<file path="src/rtl/eth_framer.sv">
// GMII transmit framer: preamble, SFD, header, payload, zero pad, CRC-32 FCS, inter-packet gap.
// The state names the byte being loaded into the registered GMII outputs during that cycle.
module eth_framer #(
    parameter int PREAMBLE_LEN    = 7,
    parameter int MIN_PAYLOAD_LEN = 46,
    parameter int MAX_PAYLOAD_LEN = 1500,
    parameter int IPG_LEN         = 12
) (
    input  logic        clk,
    input  logic        rst_n,
    input  logic [47:0] dst_mac_i,
    input  logic [47:0] src_mac_i,
    input  logic [15:0] ether_type_i,
    input  logic        s_valid_i,
    input  logic [7:0]  s_data_i,
    input  logic        s_last_i,
    output logic        s_ready_o,
    output logic [7:0]  gmii_tx_data_o,
    output logic        gmii_tx_en_o,
    output logic        gmii_tx_er_o,
    output logic        busy_o,
    output logic        underrun_o,
    output logic        oversize_o
);
    localparam int PW = $clog2(MAX_PAYLOAD_LEN + 1);
    localparam int CW = $clog2(PREAMBLE_LEN + IPG_LEN + 16);

    localparam logic [CW-1:0] PRE_LAST = CW'(PREAMBLE_LEN - 2);
    localparam logic [CW-1:0] IPG_LAST = CW'(IPG_LEN - 1);
    localparam logic [PW-1:0] MIN_LAST = PW'(MIN_PAYLOAD_LEN - 1);
    localparam logic [PW-1:0] MAX_CNT  = PW'(MAX_PAYLOAD_LEN);
    localparam logic [31:0]   CRC_INIT = 32'hFFFF_FFFF;

    typedef enum logic [3:0] {
        IDLE, PREAMBLE, SFD, DST_MAC, SRC_MAC, ETHER_TYPE,
        PAYLOAD, PAD, FCS, DRAIN, IPG
    } state_t;

    state_t         state_q, state_d;
    logic [CW-1:0]  cnt_q, cnt_d;
    logic [PW-1:0]  pay_q, pay_d;
    logic [111:0]   hdr_q, hdr_d;
    logic [31:0]    crc_q, crc_d;
    logic [7:0]     data_d;
    logic           en_d, er_d, und_d, ovs_d;
    logic [31:0]    fcs;

    function automatic logic [31:0] crc_byte(input logic [31:0] c, input logic [7:0] d);
        logic [31:0] r;
        r = c;
        for (int i = 0; i < 8; i++)
            r = (r[0] ^ d[i]) ? ((r >> 1) ^ 32'hEDB8_8320) : (r >> 1);
        return r;
    endfunction

    assign fcs    = ~crc_q;
    assign busy_o = (state_q != IDLE);

    // NOTE: every signal written here gets a default first, so no path can infer a latch.
    always_comb begin
        state_d   = state_q;
        cnt_d     = cnt_q;
        pay_d     = pay_q;
        hdr_d     = hdr_q;
        crc_d     = crc_q;
        data_d    = 8'h00;
        en_d      = 1'b0;
        er_d      = 1'b0;
        und_d     = 1'b0;
        ovs_d     = 1'b0;
        s_ready_o = 1'b0;

        case (state_q)
            IDLE: begin
                cnt_d = '0;
                pay_d = '0;
                crc_d = CRC_INIT;
                // The start cycle already loads the first preamble byte.
                if (s_valid_i) begin
                    hdr_d   = {dst_mac_i, src_mac_i, ether_type_i};
                    data_d  = 8'h55;
                    en_d    = 1'b1;
                    state_d = (PREAMBLE_LEN > 1) ? PREAMBLE : SFD;
                end
            end
            PREAMBLE: begin
                data_d = 8'h55;
                en_d   = 1'b1;
                cnt_d  = cnt_q + 1'b1;
                if (cnt_q == PRE_LAST) begin
                    cnt_d   = '0;
                    state_d = SFD;
                end
            end
            SFD: begin
                data_d  = 8'hD5;
                en_d    = 1'b1;
                cnt_d   = '0;
                state_d = DST_MAC;
            end
            DST_MAC, SRC_MAC, ETHER_TYPE: begin
                // cnt runs 0..13 across the whole 14-byte header.
                data_d = hdr_q[111:104];
                en_d   = 1'b1;
                hdr_d  = hdr_q << 8;
                crc_d  = crc_byte(crc_q, hdr_q[111:104]);
                cnt_d  = cnt_q + 1'b1;
                if (cnt_q == CW'(5))  state_d = SRC_MAC;
                if (cnt_q == CW'(11)) state_d = ETHER_TYPE;
                if (cnt_q == CW'(13)) begin
                    cnt_d   = '0;
                    state_d = PAYLOAD;
                end
            end
            PAYLOAD: begin
                s_ready_o = 1'b1;
                en_d      = 1'b1;
                if (s_valid_i) begin
                    data_d = s_data_i;
                    crc_d  = crc_byte(crc_q, s_data_i);
                    pay_d  = pay_q + 1'b1;
                    cnt_d  = '0;
                    if (s_last_i)
                        state_d = (pay_q < MIN_LAST) ? PAD : FCS;
                    else if (pay_d == MAX_CNT)
                        state_d = DRAIN;
                end else begin
                    er_d    = 1'b1;
                    und_d   = 1'b1;
                    cnt_d   = '0;
                    state_d = IPG;
                end
            end
            PAD: begin
                en_d  = 1'b1;
                crc_d = crc_byte(crc_q, 8'h00);
                pay_d = pay_q + 1'b1;
                if (pay_q == MIN_LAST) begin
                    cnt_d   = '0;
                    state_d = FCS;
                end
            end
            FCS: begin
                data_d = fcs[{cnt_q[1:0], 3'b000} +: 8];
                en_d   = 1'b1;
                cnt_d  = cnt_q + 1'b1;
                if (cnt_q == CW'(3)) begin
                    cnt_d   = '0;
                    state_d = IPG;
                end
            end
            DRAIN: begin
                // First drain cycle carries the abort marker after the last sent byte.
                s_ready_o = 1'b1;
                cnt_d     = CW'(1);
                if (cnt_q == '0) begin
                    en_d  = 1'b1;
                    er_d  = 1'b1;
                    ovs_d = 1'b1;
                end
                if (s_valid_i && s_last_i) begin
                    cnt_d   = '0;
                    state_d = IPG;
                end
            end
            IPG: begin
                cnt_d = cnt_q + 1'b1;
                if (cnt_q == IPG_LAST) begin
                    cnt_d   = '0;
                    state_d = IDLE;
                end
            end
            default: state_d = IDLE;
        endcase
    end

    // NOTE: sequential state uses non-blocking assignments so every register samples pre-edge values.
    always_ff @(posedge clk) begin
        if (!rst_n) begin
            state_q        <= IDLE;
            cnt_q          <= '0;
            pay_q          <= '0;
            hdr_q          <= '0;
            crc_q          <= CRC_INIT;
            gmii_tx_data_o <= 8'h00;
            gmii_tx_en_o   <= 1'b0;
            gmii_tx_er_o   <= 1'b0;
            underrun_o     <= 1'b0;
            oversize_o     <= 1'b0;
        end else begin
            state_q        <= state_d;
            cnt_q          <= cnt_d;
            pay_q          <= pay_d;
            hdr_q          <= hdr_d;
            crc_q          <= crc_d;
            gmii_tx_data_o <= data_d;
            gmii_tx_en_o   <= en_d;
            gmii_tx_er_o   <= er_d;
            underrun_o     <= und_d;
            oversize_o     <= ovs_d;
        end
    end

endmodule

</file>
<file path="config.mk">
export PLATFORM = asap7
export DESIGN_NAME = eth_framer
export DESIGN_NICKNAME = d
export VERILOG_FILES = /design/src/rtl/eth_framer.sv
export SDC_FILE = /design/constraint.sdc
export NUM_CORES = 1
export LEC_CHECK = 0
export BUFFER_PORTS_ARGS = -buffer_cell BUFx2_ASAP7_75t_R
export CORE_MARGIN = 0.75
export CORE_UTILIZATION = 45
export CORNER = TC
export DETAILED_ROUTE_END_ITERATION = 6
export PLACE_DENSITY = 0.71
export SYNTH_ARGS = -nofsm -noshare
export SYNTH_HDL_FRONTEND = slang
export SYNTH_SLANG_ARGS = --single-unit
</file>
<file path="constraint.sdc">
# times in ps, capacitances in fF
create_clock -name clk -period 360 [get_ports clk]
set_clock_uncertainty 5 [all_clocks]
set_input_delay 18 -clock clk [delete_from_list [all_inputs] [get_ports clk]]
set_output_delay 18 -clock clk [all_outputs]
set_load 0.5 [all_outputs]
</file>
==> results of run 1 <==
report_power, final:
group	internal, mW	switching [mW]
Clock	0.286	0.247
Sequential	0.973	0.223
Combinational	2.02	1.57
what timing repair did:
| item | 4_1_cts | 5_1_grt |
|---|---|---|
| endpoints found under the hold margin | 137 | 1 |
| resized for setup | 0 | 4 |
| setup buffers | 0 | 4 |
| setup endpoints to repair | 0 | 19 |
| hold buffers | 249 | 1 |
flip-flops by register name, summed over array words and instances, names as in the netlist:
signal	flops
gmii_tx_data_o	8
hdr_q	112
crc_q	32
state_q	4
cnt_q	6
pay_q	11
underrun_o	1
gmii_tx_er_o	1
gmii_tx_en_o	1
oversize_o	1
final timing paths:
path | to | slack (ps) | cells after the start | startpoint
worst min-delay path | gmii_tx_data_o[1] | 4 | 4 | s_data_i[1]
worst min register to register | pay_q[10] | 72 | 3 | pay_q[10]
worst max-delay path | hdr_q[47] | -5 | 8 | state_q[2]
worst max register to register | hdr_q[47] | -5 | 8 | state_q[2]
stage by stage:
stage / worst slack, ps / instances / TNS [ps]
global route: 1.19 / 1888 / 0
global placement: 22.9 / 1603 / 0
CTS: 1.34 / 1883 / 0
floorplan: 18.5 / 1358 / 0
detailed placement: 18.6 / 1603 / 0
finish: -4.58 / 1888 / -26.4
layer usage:
| layer | GRT usage | vias up | wire length, um |
|---|---|---|---|
| M3 | 0.241 | 920 | 2190 |
| M4 | 0.0335 | 133 | 478 |
| M6 | 0 | 0 | 5 |
| M5 | 0.0226 | 2 | 111 |
| M7 | 0 | - | 0 |
| M1 | - | 5411 | - |
| M2 | 0.271 | 7568 | 1640 |
cell usage in the layout (no fill, tap or decap), drive strengths merged, types with 45 or more instances in the layout:
cell and instances:
BUF 485, AO221 45, AND2 51, XOR2 47
INV 69, XNOR2 168, AO21 54, OAI21 121
DFFHQN 177, OA211 131, NAND2 238
layout make-up:
class,instances,area share
Timing Repair Buffer,463,0.168
Multi-Input combinational cell,1008,0.534
Clock inverter,9,0.00742
Inverter,63,0.0127
Sequential cell,177,0.237
Tap cell,146,0.0195
Clock buffer,22,0.0213
cell families after synthesis:
family	count (synthesis)	share of synthesized area
AOI/OAI and AO/OA	419	0.271
xor gates and xnor gates	215	0.193
DFF	177	0.288
buffers and inverters	173	0.0621
and+or+nand+nor	374	0.186
worst max-delay path: cells and delay by family, from the launching register on:
family                 cells  cell delay [ps]
AOI/OAI and AO/OA          3               75
DFF                        1               69
and+or+nand+nor            2               72
buffers and inverters      3               90
==> flow_metrics.tcl, run 1 <==
set metrics [dict create \
    grt_pass1_wl_um 6880 \
    critPathMaxFanout 64 \
    dr.first_iter.drc_count 356 \
    yosys-top-cells-area "DFFHQNx1 29%, XNOR2x2 14%, NAND2x1 12%" \
    layout_min_cycle_time_ps 365 \
    synthTopCellsByCount "238 x NAND2x1, 177 x DFFHQNx1, 160 x XNOR2x2, 131 x OA211x2, 121 x OAI21x1" \
    irDropWorstVdd_mv 8.07 \
    core_area_um2 393 \
    post-route-util 0.555 \
    critical_path_arrival_ps 438 \
    die-area_um2 460 \
    clkTransAtPathRegs_ps 19 \
    seq_area_um2 51.6 \
    cap_violations 0 \
    synth_top_area_cell "DFFHQNx1" \
    critPathCaptureType "register" \
    cp_slowest_cell "DFFHQNx1" \
    insertion_delay_ps 90 \
    drcViolationCount 0 \
    syn-mean-instance-area_um2 0.132 \
    min_path_type "in2reg" \
    grt_overflow 0 \
    syn2layout_area_growth_pct 21.7 \
    total_power_mw 5.32 \
    clk_path_buf_depth 2 \
    synth-seq-area-share 0.288 \
    hold_slack_ps 4.49 \
    dieHeight_um 21.4 \
    yosysTopAreaCellShare 0.288 \
    drt_pass1_iterations 6 \
    pwr_density_cell_nw_per_um2 24400 \
    grt_setup_unrepaired "no" \
    max_stage_delay_ps 69 \
    root_buffer "BUFx4" \
    dp_hpwl_um 3050 \
    port_buffers 137 \
    die_w_um 21.4 \
    gp_congestion 0.625 \
    synth.distinct_cells 35 \
    finalNetCount 1854 \
    yosysMostFrequentCell "NAND2x1" \
    cp_common_cell "OAI21x1" \
    status "finished with violations" \
    power_leakage_nw 187 \
    start_util 0.456 \
    final_layout_size_suffix_gt1_frac 0.534 \
    diodes 0 \
    drv_slew 0 \
    vias 14000 \
    worst_pin_slew_ps 299 \
    setup_violations 9 \
    antenna_left 0 \
    fillCellCount 1895 \
    synth.net_count 1482 \
    postPlaceCellArea_um2 193 \
    vias_per_cell 7.43 \
    syn_inst 1358 \
    ios 138 \
    yosysWarnings 1 \
    fin_ws_ps -4.58 \
    grt_pass1_vias 13200 \
    async_reset_ff_frac 0 \
    tritoncts_num_sinks 177 \
    max_slew_margin 0.0661 \
    cts_tree "built" \
    worstPathCellList "BUFx3 > AND3x1 > OAI21x1 > BUFx6f > BUFx24 > NAND2x1 > OAI21x1 > OA211x2" \
    critPathLaunchType "register" \
    hold_violations 0 \
    syn_area_um2 179 \
    cts_made_buffers 17 \
    multi_input_area_um2 116 \
    violations "setup timing" \
    fin_area_um2 218 \
    grt_max_degree 117 \
    drt-total-wl_um 4420 \
    h-tree-depth 4 \
    clock.fmax_mhz 2740 \
    wire_per_inst_um 2.34 \
    rows 73 \
    critical_path_class "reg2reg" \
    fin_crit_sh 1.01 \
    synth_flop_cell "DFFHQNx1" \
    track_usage 0.117 \
    worstPathRequired_ps 433 \
    synth-seq-cells 177 \
]
Power figures use the tool's default switching activity.
==> run 2, diff against run 1 <==
Clock period 360 ps to 350 ps, I/O delays scaled along.
==> run 2 against run 1 <==
Effect of this change:
- the flow now finishes without violations
- non-clock buffer count up 17
- utilization rose by 0.43 points
- register-to-register slack better by 8 ps
- clock-buffer cell count shrank 5
- largest cell class unchanged
==> flow_metrics.tcl, run 2 (same netlist as run 1, synthesis figures left out) <==
set metrics [dict create \
    dp_hpwl_um 3100 \
    grt_pass1_vias 13100 \
    grtUsagem4 0.0272 \
    reg2reg_depth 7 \
    wl_m4_um 458 \
    fin_tns_setup_ps 0 \
    grtUsagem2 0.280 \
    drv_slew 0 \
    seq_area_um2 51.6 \
    clk_path_buf_depth 2 \
    rrSetupSlack_ps 3 \
    antenna_left 0 \
    vias_per_cell 7.39 \
    largestRegisters "hdr_q: 112 flops, crc_q: 32 flops, pay_q: 11 flops" \
    use_m3 0.247 \
    fin_crit_sh 0.990 \
    port_buffers 137 \
    fin_ws_ps 3.43 \
    critPathCaptureType "register" \
    critical_path_class "reg2reg" \
    fin_area_um2 220 \
    hold_slack_ps 7.49 \
    rows 73 \
    grt_max_degree 84 \
    final_layout_size_suffix_gt1_frac 0.541 \
    postPlaceCellArea_um2 194 \
    grt_pass1_wl_um 6920 \
    dieHeight_um 21.4 \
    dp.cells 1618 \
    diodes 0 \
    final_cell_mix "390 x BUFx2, 235 x NAND2x1, 176 x DFFHQNx1" \
    h-tree-depth 4 \
    clock.fmax_mhz 2890 \
    final_common_cell "BUFx2" \
    cap_violations 0 \
    top_register "hdr_q" \
    pre_cts_ws_ps 20.3 \
    post-route-util 0.559 \
    drcViolationCount 0 \
    tritoncts_num_sinks 177 \
    startpoint "state_q[1]" \
    instances_no_fill 1905 \
    dr.first_iter.drc_count 406 \
    total_power_mw 5.50 \
    status "complete, no violations" \
    irDropWorstVdd_mv 10.3 \
    track_usage 0.119 \
    hold_violations 0 \
    fillCellCount 1881 \
    pwr_density_cell_nw_per_um2 25000 \
    wire_per_inst_um 2.37 \
    worst_pin_slew_ps 167 \
    wl_m2_um 1690 \
    critPathCapture "hdr_q[97]" \
    critPathLaunchType "register" \
    r2r_end "hdr_q[97]" \
    m3WireLength_um 2270 \
    layout_min_cycle_time_ps 347 \
    clkTransAtPathRegs_ps 22 \
    finalNetCount 1871 \
    drt_pass1_iterations 4 \
    syn2layout_area_growth_pct 22.7 \
    die_w_um 21.4 \
    gp_congestion 0.646 \
    min_path_type "in2reg" \
    core_area_um2 393 \
    largest_reg_flops 112 \
    cts_made_buffers 17 \
    max_slew_margin 0.477 \
    cts_tree "built" \
    critPathMaxFanout 83 \
    vias 14100 \
    insertion_delay_ps 89 \
    ios 138 \
    power_leakage_nw 188 \
    worstPathRequired_ps 419 \
    start_util 0.456 \
    grt_setup_unrepaired "no" \
    multi_input_area_um2 117 \
    root_buffer "BUFx4" \
    grt_overflow 0 \
    setup_violations 0 \
    top_usage_layer "M2" \
    critical_path_arrival_ps 415 \
    reg2reg_from "state_q[1]" \
    drt-total-wl_um 4510 \
    die-area_um2 460 \
]
[run 2: worst min path at each step]
stage,startpoint,end,slack [ps],depth (start not counted)
after floorplan,ether_type_i[0],hdr_q[0],38,2
after global placement,ether_type_i[5],hdr_q[5],55,3
after detailed placement,ether_type_i[7],hdr_q[7],55,3
after CTS,s_data_i[2],gmii_tx_data_o[2],0.2,4
after global routing,dst_mac_i[47],hdr_q[111],3,6
final,src_mac_i[28],hdr_q[44],7,6
[run 2: cell type report]
| cell class | count | area share |
|---|---|---|
| clock buffer | 17 | 0.0153 |
| clock inverter | 14 | 0.0133 |
| inverter | 63 | 0.0126 |
| multi-input combinational | 1008 | 0.531 |
| sequential | 177 | 0.235 |
| tap | 146 | 0.0194 |
| timing repair buffer | 480 | 0.174 |
[run 2: what timing repair did]
item | in CTS | in global routing
gates resized for setup | 0 | 6
hold buffers | 252 | 2
hold endpoints to repair | 139 | 2
setup endpoints to repair | 1 | 26
setup buffers | 2 | 0
[run 2: power by group]
part / internal [mW] / switching (mW)
combinational: 2.12 / 1.64
clock: 0.230 / 0.277
sequential: 1.00 / 0.227
total: 3.35 / 2.15
[run 2: worst max-delay path, cell delays in order (launching register included)]
cell and delay [ps]:
DFFHQNx2 78, INVx1 21, AND3x1 33, OA21x2 29
NOR2x1 23, BUFx24 38, NAND2x1 30, OA211x2 31
[run 2: metal layers]
metal	part of all wire	up-vias
M7	0	-
M6	0	0
M5	0.022	2
M4	0.10	129
M3	0.50	935
M2	0.37	7574
M1	-	5442
==> run 3, diff against run 2 <==
Settings changed: ABC_AREA set to 1.
==> run 3 against run 2 <==
Effect of this change:
- sequential cell count is the same
- wire length up 3.3%
- register-to-register slack about the same
- clock power increased by 6.7%
- global-route usage fell by 0.13 points
- critical path depth is 1 higher
- cell count is 7.8% higher
- die area up 3.6%
- worst setup slack worse by 1.1 ps
- critical endpoint is now hdr_q[89]
==> flow_metrics.tcl, run 3 <==
set metrics [dict create \
    fin_ws_ps 2.33 \
    clk_path_buf_depth 2 \
    diodes 0 \
    synthTopCellsByCount "177 x DFFHQNx1, 177 x NAND2x1, 175 x AO21x1, 171 x NOR2x1, 171 x XOR2x2" \
    pwr-share-comb 0.635 \
    grt_setup_unrepaired "yes" \
    grt_max_degree 88 \
    hold_violations 0 \
    async_reset_ff_frac 0 \
    m3WireLength_um 2380 \
    critPathCaptureType "register" \
    critPathMaxFanout 87 \
    drt-total-wl_um 4660 \
    h-tree-depth 4 \
    critPathLaunchType "register" \
    grt_pass1_vias 13900 \
    drt_pass1_iterations 6 \
    yosys-top-cells-area "DFFHQNx1 28%, XOR2x2 15%, NAND2x1 8.3%" \
    cts_made_buffers 17 \
    tritoncts_num_sinks 177 \
    drcViolationCount 0 \
    final_cell_mix "399 x BUFx2, 177 x NAND2x1, 176 x DFFHQNx1" \
    syn_inst 1497 \
    clkPwrFrac 0.113 \
    drv_slew 0 \
    synth-seq-cells 177 \
    syn2layout_area_growth_pct 21.6 \
    rows 75 \
    clkTransAtPathRegs_ps 19 \
    intPower_mw 2.83 \
    syn_area_um2 186 \
    status "complete, no violations" \
    antenna_left 0 \
    yosysTopAreaCellShare 0.278 \
    die_w_um 21.8 \
    syn-mean-instance-area_um2 0.124 \
    track_usage 0.117 \
    layout_min_cycle_time_ps 348 \
    root_buffer "BUFx4" \
    cap_violations 0 \
    wl_m4_um 532 \
    fin_crit_sh 0.993 \
    critical_path_class "reg2reg" \
    clock.fmax_mhz 2880 \
    gp_congestion 0.609 \
    irDropWorstVdd_mv 9.89 \
    cp_slowest_cell "DFFHQNx2" \
    synth.net_count 1621 \
    core_area_um2 411 \
    pre_cts_ws_ps 8.75 \
    p_seq_frac 0.252 \
    die-area_um2 476 \
    switchingPower_mw 1.95 \
    worst_pin_slew_ps 151 \
    synth_flop_cell "DFFHQNx1" \
    synth-adder-area-share 0 \
    dieHeight_um 21.8 \
    crit_family "compound AO/OA/AOI/OAI gates" \
    critical_path_arrival_ps 426 \
    swShare 0.407 \
    worstPathCellList "OA21x2 > INVx2 > NAND2x2 > INVx4 > NOR2x2 > BUFx24 > OA211x2 > BUFx2" \
    synth_comb_area_leader "compound AO/OA/AOI/OAI gates" \
    grt_pass1_wl_um 7160 \
    seq_area_um2 51.6 \
    synth-seq-area-share 0.278 \
    max_stage_delay_ps 78 \
    synth_top_area_cell "DFFHQNx1" \
    pwr_density_cell_nw_per_um2 21100 \
    min_path_type "in2reg" \
    setup_violations 0 \
    postPlaceCellArea_um2 199 \
    final_common_cell "BUFx2" \
    power_leakage_nw 199 \
    vias_per_cell 7.30 \
    ios 138 \
    start_util 0.452 \
    insertion_delay_ps 89 \
    crit_buf_inv 4 \
    multi_input_area_um2 122 \
    wire_per_inst_um 2.27 \
    synth.distinct_cells 34 \
    port_buffers 137 \
    max_slew_margin 0.527 \
    total_power_mw 4.78 \
    top_register "hdr_q" \
    dr.first_iter.drc_count 357 \
    cts_tree "built" \
    dp_hpwl_um 3210 \
    yosysWarnings 1 \
    worstPathRequired_ps 428 \
    finalNetCount 2014 \
    final_layout_size_suffix_gt1_frac 0.477 \
    fin_tns_setup_ps 0 \
    fin_area_um2 226 \
    post-route-util 0.550 \
    largest_reg_flops 112 \
    synth_xor_area_frac 0.164 \
    fillCellCount 1940 \
    vias 15000 \
    synth_compound_area_frac 0.268 \
    wl_m2_um 1670 \
    yosys.area_share.simple 0.221 \
    grt_overflow 0 \
    largestRegisters "hdr_q: 112 flops, crc_q: 32 flops, pay_q: 11 flops" \
]
run 3: cell types whose count changed in the layout (fill, tap and decap cells not counted), moves of 21 or more:
cell     delta
OAI21x1    -79
INVx1      +48
NOR2x1    +161
AOI21x1    +24
AO221x1    -40
XOR2x2    +124
OA21x2     +21
XNOR2x2   -143
AO21x1    +121
NAND2x1    -58
run 3: logic make-up after synthesis:
logic type	count (synthesis)
AOI/OAI and AO/OA	465
DFF	177
buffers and inverters	214
xor gates and xnor gates	190
and+or+nand+nor	451
run 3: final cells by class:
cell class | instances | share of cell area
sequential | 177 | 0.228
timing repair buffer | 471 | 0.164
clock inverter | 12 | 0.00935
clock buffer | 20 | 0.0179
multi-input combinational | 1106 | 0.538
inverter | 117 | 0.0233
tap | 150 | 0.0193
run 3: worst paths after layout:
check / startpoint / to / slack, ps / cells past startpoint
max reg2reg: state_q[1] / hdr_q[89] / 2 / 8
min reg2reg: pay_q[1] / pay_q[1] / 56 / 1
max: state_q[1] / hdr_q[89] / 2 / 8
min: dst_mac_i[11] / hdr_q[75] / 6 / 5
run 3: layer usage:
metal / share of wire / GRT usage
M7: 0 / 0
M4: 0.11 / 0.0324
M2: 0.36 / 0.265
M3: 0.51 / 0.249
M6: 0 / 0
M5: 0.017 / 0.0205
run 3: power groups by stage:
| stage | clock network (mW) | registers (mW) | logic (mW) |
|---|---|---|---|
| after global routing | 0.563 | 1.21 | 3.13 |
| after detailed placement | 0 | 1.22 | 2.89 |
| after CTS | 0.545 | 1.20 | 2.97 |
| final | 0.542 | 1.20 | 3.03 |
| after floorplan | 0 | 1.19 | 2.58 |
| after global placement | 0 | 1.22 | 2.87 |
run 3: what timing repair did:
| action | in CTS | in global routing |
|---|---|---|
| setup buffers | 0 | 9 |
| endpoints found under the setup margin | 0 | 41 |
| endpoints found under the hold margin | 133 | 2 |
| gates resized for setup | 0 | 11 |
| hold buffers | 261 | 2 |
run 3: tightest hold or removal path: stages:
cell	delay (ps)
BUFx2	15
BUFx2	17
BUFx2	17
AO21x1	19
OA211x2	30
run 3: through the flow:
stage / hold slack, ps / instances
final: 6.15 / 2053
after CTS: 0.725 / 2042
after global routing: 0.0320 / 2053
after floorplan: 20.7 / 1497
after detailed placement: 46.1 / 1749
after global placement: 47.2 / 1749
